### config.mk
export PLATFORM = asap7
export DESIGN_NAME = tri_raster_scan_ctrl
export DESIGN_NICKNAME = d
export VERILOG_FILES = /design/src/rtl/gfx_pkg.sv /design/src/rtl/raster_bbox.sv /design/src/rtl/tri_raster_scan_ctrl.sv
export SDC_FILE = /design/constraint.sdc
export NUM_CORES = 2
export LEC_CHECK = 0
export ABC_AREA = 1
export BUFFER_PORTS_ARGS = -buffer_cell BUFx2_ASAP7_75t_R
export CAP_MARGIN = 20
export CORE_UTILIZATION = 60
export CORNER = WC
export CTS_BUF_LIST = BUFx16f_ASAP7_75t_R
export DETAILED_ROUTE_END_ITERATION = 10
export PLACE_DENSITY = 0.85
export SYNTH_ARGS = -nofsm -noshare
export SYNTH_HDL_FRONTEND = slang
export SYNTH_SLANG_ARGS = --single-unit
### constraint.sdc
# times in ps, capacitances in fF
create_clock -name clk -period 1881 [get_ports clk]
set_clock_uncertainty 20 [all_clocks]
set_input_delay 282.15 -clock clk [delete_from_list [all_inputs] [get_ports clk]]
set_output_delay 282.15 -clock clk [all_outputs]
set_load 5 [all_outputs]
### src/rtl/gfx_pkg.sv
// Shared graphics types: integer points/triangles, screen defaults and the
// raster controller state encoding.
package gfx_pkg;

  localparam int SCREEN_W_DEF = 640;
  localparam int SCREEN_H_DEF = 480;
  // Fraction bits of the reciprocal and of the barycentric weights.
  localparam int FRAC_BITS    = 16;

  typedef struct packed {
    logic signed [31:0] x;
    logic signed [31:0] y;
  } int_point;

  typedef struct packed {
    int_point a;
    int_point b;
    int_point c;
  } int_triangle;

  typedef enum logic [2:0] {
    ST_IDLE,
    ST_SETUP,
    ST_RECIP,
    ST_SCAN,
    ST_DRAIN
  } raster_state_e;

  function automatic logic signed [31:0] smin3(input logic signed [31:0] p,
                                               input logic signed [31:0] q,
                                               input logic signed [31:0] r);
    logic signed [31:0] m;
    m = (p < q) ? p : q;
    return (m < r) ? m : r;
  endfunction

  function automatic logic signed [31:0] smax3(input logic signed [31:0] p,
                                               input logic signed [31:0] q,
                                               input logic signed [31:0] r);
    logic signed [31:0] m;
    m = (p > q) ? p : q;
    return (m > r) ? m : r;
  endfunction

endpackage

### src/rtl/raster_bbox.sv
// Triangle bounding box clipped to the screen. Purely combinational.
// A box that lies fully off-screen comes out with min > max and empty_o set.
module raster_bbox
  import gfx_pkg::*;
#(
  parameter int SCREEN_W = SCREEN_W_DEF,
  parameter int SCREEN_H = SCREEN_H_DEF
) (
  input  int_triangle        tri_i,
  output logic signed [31:0] min_x_o,
  output logic signed [31:0] max_x_o,
  output logic signed [31:0] min_y_o,
  output logic signed [31:0] max_y_o,
  output logic               empty_o
);

  localparam logic signed [31:0] XMAX = 32'(SCREEN_W - 1);
  localparam logic signed [31:0] YMAX = 32'(SCREEN_H - 1);

  logic signed [31:0] lo_x, hi_x, lo_y, hi_y;

  // Raw extents, then clamp low side to 0 and high side to the last pixel.
  always_comb begin
    lo_x    = smin3(tri_i.a.x, tri_i.b.x, tri_i.c.x);
    hi_x    = smax3(tri_i.a.x, tri_i.b.x, tri_i.c.x);
    lo_y    = smin3(tri_i.a.y, tri_i.b.y, tri_i.c.y);
    hi_y    = smax3(tri_i.a.y, tri_i.b.y, tri_i.c.y);
    min_x_o = (lo_x < 32'sd0) ? 32'sd0 : lo_x;
    max_x_o = (hi_x > XMAX)   ? XMAX   : hi_x;
    min_y_o = (lo_y < 32'sd0) ? 32'sd0 : lo_y;
    max_y_o = (hi_y > YMAX)   ? YMAX   : hi_y;
    empty_o = (min_x_o > max_x_o) || (min_y_o > max_y_o);
  end

endmodule

### src/rtl/tri_raster_scan_ctrl.sv
// Per-triangle raster sequencer: accepts a triangle, clips its box, fetches
// 1/area and walks the box one point per cycle, emitting covered fragments
// through a single output register. Weights are Q(FRAC_BITS) and pass through.
module tri_raster_scan_ctrl
  import gfx_pkg::*;
#(
  parameter int SCREEN_W = SCREEN_W_DEF,
  parameter int SCREEN_H = SCREEN_H_DEF
) (
  input  logic        clk,
  input  logic        rst_n,
  input  logic        tri_valid_i,
  output logic        tri_ready_o,
  input  int_triangle tri_i,
  output int_triangle calc_tri_o,
  output int_point    calc_point_o,
  output logic [31:0] calc_inv_o,
  input  logic [31:0] calc_edge_fn_i,
  input  logic [31:0] calc_wa_i,
  input  logic [31:0] calc_wb_i,
  input  logic [31:0] calc_wc_i,
  output logic        recip_req_o,
  output logic [31:0] recip_den_o,
  input  logic        recip_ack_i,
  input  logic [31:0] recip_result_i,
  output logic        frag_valid_o,
  input  logic        frag_ready_i,
  output logic [15:0] frag_x_o,
  output logic [15:0] frag_y_o,
  output logic [31:0] frag_wa_o,
  output logic [31:0] frag_wb_o,
  output logic [31:0] frag_wc_o,
  output logic        busy_o,
  output logic        tri_done_o
);

  raster_state_e      state_q;
  int_triangle        tri_q;
  int_point           point_q, pt_nx_d;
  logic [31:0]        inv_q, area_q;
  logic signed [31:0] min_x_q, max_x_q, min_y_q, max_y_q;
  logic               req_q, fv_q, busy_q, done_q, rdy_q;
  logic [15:0]        fx_q, fy_q;
  logic [31:0]        fwa_q, fwb_q, fwc_q;

  logic signed [31:0] bb_min_x, bb_max_x, bb_min_y, bb_max_y;
  logic               bb_empty;
  logic               adv, covered, last_pt;

  raster_bbox #(.SCREEN_W(SCREEN_W), .SCREEN_H(SCREEN_H)) u_bbox (
    .tri_i   (tri_q),
    .min_x_o (bb_min_x),
    .max_x_o (bb_max_x),
    .min_y_o (bb_min_y),
    .max_y_o (bb_max_y),
    .empty_o (bb_empty)
  );

  // Output slot is free, or its fragment is being taken this cycle.
  assign adv     = !fv_q || frag_ready_i;
  // Sign bits clear on all three weights; zero weights (edges) count as inside.
  assign covered = !(calc_wa_i[31] || calc_wb_i[31] || calc_wc_i[31]);
  assign last_pt = (point_q.x == max_x_q) && (point_q.y == max_y_q);

  // Row-major successor of the current scan point.
  always_comb begin
    pt_nx_d = point_q;
    if (point_q.x == max_x_q) begin
      pt_nx_d.x = min_x_q;
      pt_nx_d.y = point_q.y + 32'sd1;
    end else begin
      pt_nx_d.x = point_q.x + 32'sd1;
    end
  end

  // Controller FSM with all outputs registered.
  always_ff @(posedge clk or negedge rst_n) begin
    if (!rst_n) begin
      state_q <= ST_IDLE;
      tri_q   <= '0;
      point_q <= '0;
      inv_q   <= '0;
      area_q  <= '0;
      min_x_q <= '0;
      max_x_q <= '0;
      min_y_q <= '0;
      max_y_q <= '0;
      req_q   <= 1'b0;
      fv_q    <= 1'b0;
      fx_q    <= '0;
      fy_q    <= '0;
      fwa_q   <= '0;
      fwb_q   <= '0;
      fwc_q   <= '0;
      busy_q  <= 1'b0;
      done_q  <= 1'b0;
      rdy_q   <= 1'b0;
    end else begin
      done_q <= 1'b0;
      case (state_q)
        ST_IDLE: begin
          rdy_q <= 1'b1;
          if (tri_valid_i && rdy_q) begin
            tri_q   <= tri_i;
            rdy_q   <= 1'b0;
            busy_q  <= 1'b1;
            state_q <= ST_SETUP;
          end
        end
        ST_SETUP: begin
          area_q  <= calc_edge_fn_i;
          min_x_q <= bb_min_x;
          max_x_q <= bb_max_x;
          min_y_q <= bb_min_y;
          max_y_q <= bb_max_y;
          // Degenerate or fully off-screen: nothing to fetch or scan.
          if (calc_edge_fn_i == 32'd0 || bb_empty) begin
            state_q <= ST_DRAIN;
          end else begin
            req_q   <= 1'b1;
            state_q <= ST_RECIP;
          end
        end
        ST_RECIP: begin
          if (recip_ack_i) begin
            inv_q     <= recip_result_i;
            req_q     <= 1'b0;
            point_q.x <= min_x_q;
            point_q.y <= min_y_q;
            state_q   <= ST_SCAN;
          end
        end
        ST_SCAN: begin
          if (adv) begin
            fv_q  <= covered;
            fx_q  <= covered ? point_q.x[15:0] : 16'd0;
            fy_q  <= covered ? point_q.y[15:0] : 16'd0;
            fwa_q <= covered ? calc_wa_i : 32'd0;
            fwb_q <= covered ? calc_wb_i : 32'd0;
            fwc_q <= covered ? calc_wc_i : 32'd0;
            if (last_pt) state_q <= ST_DRAIN;
            else         point_q <= pt_nx_d;
          end
        end
        ST_DRAIN: begin
          if (adv) begin
            fv_q    <= 1'b0;
            done_q  <= 1'b1;
            busy_q  <= 1'b0;
            rdy_q   <= 1'b1;
            state_q <= ST_IDLE;
          end
        end
        default: state_q <= ST_IDLE;
      endcase
    end
  end

  assign tri_ready_o  = rdy_q;
  assign calc_tri_o   = tri_q;
  assign calc_point_o = point_q;
  assign calc_inv_o   = inv_q;
  assign recip_req_o  = req_q;
  assign recip_den_o  = area_q;
  assign frag_valid_o = fv_q;
  assign frag_x_o     = fx_q;
  assign frag_y_o     = fy_q;
  assign frag_wa_o    = fwa_q;
  assign frag_wb_o    = fwb_q;
  assign frag_wc_o    = fwc_q;
  assign busy_o       = busy_q;
  assign tri_done_o   = done_q;

endmodule

==> impl_results.md <==
- CTS tree: built
- Max_cap viols: 0
- CP arrival: 1816 ps
- Site Rows: 119
- Yosys top cell area share: 34.7%
- Final Setup Violations: 0
- DP HPWL: 13700 µm
- Number of buffers added on ports: 806
- Final Hold Violating Endpoints: 0
- Top Ports: 810
- Grt total ovfl: 0
- Worst setup EP type: register
- Commonest cells after routing, fill and taps aside: BUFx2 (851), NOR2x1 (776), INVx1 (680), DFFASRHQNx1 (579), TIEHIx1 (579)
- Post-CTS sizing: 0
- Final cell count without fillers: 6498
- Clock Latency Late Sink: 117 ps
- Root Driver: BUFx16f
- Clk sinks: 579
- Post-CTS Setup Bufs: 0
- Drt initial violations: 1313
- Worst Hold Class: register to register
- Num CTS Buffers: 35
- All-layer global routing usage: 16.5%
- Worst setup margin: 120 ps
- Top FF cell, synth: DFFASRHQNx1
- Synth Warn #: 1
- Required @ worst endpoint: 1935 ps
- Max clock buf depth: 3
- CP peak stage delay: 139 ps
- Via count: 49.5k
- Syn Inst Count: 5042
- Diode count: 0
- H-tree level count: 2
- Die area: 0.00119 mm²
- Slowest CP cell: DFFASRHQNx1
- Slew @ Worst Pin: 292 ps
- Core region area: 0.00104 mm²
- Final worst hold slack: 63.6 ps
- Dpl ws: 76.1 ps
- Maximum fanout along the worst path: 54
- Post-synthesis sequential area ratio: 34.7%
- CTS Hold Buffers Added: 0
- Final-stage net count: 6531
- Post-route ant nets: 0
- DR vias/cell: 7.61
- Post-Place Cells: 6425
- Yosys top cell by area: DFFASRHQNx1
- Clk slew on worst S/H paths: 22 ps
- WL final: 17000 µm
- Crit path launch type: register
- P&R area growth vs syn: 13.6%
- Commonest non-fill, non-tap cell in the layout: BUFx2
- Total iterations of the first detailed-routing run: 4
- M3 routed WL: 7440 µm
- Die Height: 34.5 µm
- Share of layout cells above drive strength 1: 22.8%
- Unique masters post-synth: 43
- Post-synth ARST share: 100%
- Starting Density: 60.8%
- Fillers: 5478
- RSZ-0062 raised after global routing: false
- Status: finished, final reports clean
- Slew headroom: 8.73%
- Routed length on M4: 3000 µm
- Mapped Avg Cell Area: 0.126 µm²
- Tmin final: 1761 ps
- First-pass GRT wire length: 24900 µm
- Setup_tns: 0 ps
- RePlAce Congestion: 0.649
- Post-Synthesis Cell Area: 633 µm²
- Crit path kind: register to register
- Die Span X: 34.5 µm
- Max Clk Rate: 568 MHz
- #FFs+latches synth: 579
- Number of global-route vias before repair: 42.2k
- Largest net degree at the start of global routing: 127
- Synth area leaders: DFFASRHQNx1 (35%), NOR2x1 (11%), NAND2x1 (7.1%), AO21x1 (6.9%), OAI21x1 (6.5%)
- Period utilization: 93.6%
- Fin. max-slew vios: 0
- Drc violations: 0
- Wire per inst: 2.61 µm
- DRT M2 WL: 5830 µm
==> flip-flops by register name (all words and copies together), names as in the netlist, 3 cells and up <==
name / count
calc_tri_o: 192
calc_point_o: 64
calc_inv_o: 32
max_x_q: 32
max_y_q: 32
recip_den_o: 32
frag_wa_o: 31
frag_wb_o: 31
frag_wc_o: 31
min_x_q: 31
min_y_q: 31
frag_x_o: 16
frag_y_o: 16
state_q: 3
==> worst paths after layout <==
path,from,to,slack [ps],depth (start not counted)
worst max-delay path,calc_tri_o[126],state_q[1],120,35
worst min-delay path,calc_point_o[56],calc_point_o[56],64,1
worst max register to register,calc_tri_o[126],state_q[1],120,35
worst min register to register,calc_point_o[56],calc_point_o[56],64,1
max in group asynchronous,rst_n,calc_tri_o[40],1226,4
min in group asynchronous,rst_n,calc_tri_o[88],156,1
==> metrics by stage <==
stage / utilization [%] / cell area [µm²]
after floorplan: - / 658
after global placement: 67.5 / 703
after detailed placement: 67.5 / 703
after CTS: 69.0 / 718
after global routing: 69.0 / 719
final: 69.0 / 719
==> final cells by class <==
class | instances | area, µm² | share of cell area [%]
tie | 582 | 25.5 | 3.54
clock inverter | 27 | 3.25 | 0.452
timing repair buffer | 884 | 66.0 | 9.18
inverter | 711 | 31.7 | 4.41
multi-input combinational | 3381 | 353 | 49.1
sequential | 579 | 219 | 30.5
clock buffer | 36 | 11.5 | 1.61
tap | 298 | 8.69 | 1.21
==> kinds of logic after synthesis <==
| logic type | share of synthesized area [%] |
|---|---|
| flip-flops | 34.7 |
| buffers and inverters | 9.60 |
| other | 0.0138 |
| XOR/XNOR | 4.12 |
| AND/OR/NAND/NOR | 27.1 |
| adder cells (fa/ha/maj) | 0.290 |
| AO/OA/AOI/OAI | 24.2 |
==> synthesized netlist by cell type (all sizes together), types with 14 or more instances <==
cell type,instances
AOI21,265
DFFASRHQN,579
OA21,66
AOI22,22
OAI21,355
AND2,150
BUF,370
AO21,497
OR3,38
INV,711
XOR2,107
NAND3,64
AND3,63
NOR3,109
AO221,17
OAI22,19
AND4,26
NAND2,524
OR2,16
MAJ,14
AO22,138
NOR2,782
XNOR2,55
==> worst max-delay path: cells and delay by family, from the launching register on <==
family / cells / cell delay [ps]
xor+xnor: 1 / 61
simple gates: 14 / 579
fa+ha+maj: 1 / 41
buf+inv: 5 / 419
flops: 1 / 139
compound gates: 14 / 425
==> metal layers <==
layer	track usage, %	share of wire (%)	vias to the layer above
M1	-	-	17800
M2	42.2	34	26500
M3	29.9	44	4606
M4	6.10	18	512
M5	3.94	4.1	8
M6	0	0.018	2
M7	0.0280	0.012	-
Power is left out: the tool's default activity adds up to more than one toggle a clock period on the data nets, which glitch-free logic cannot reach.
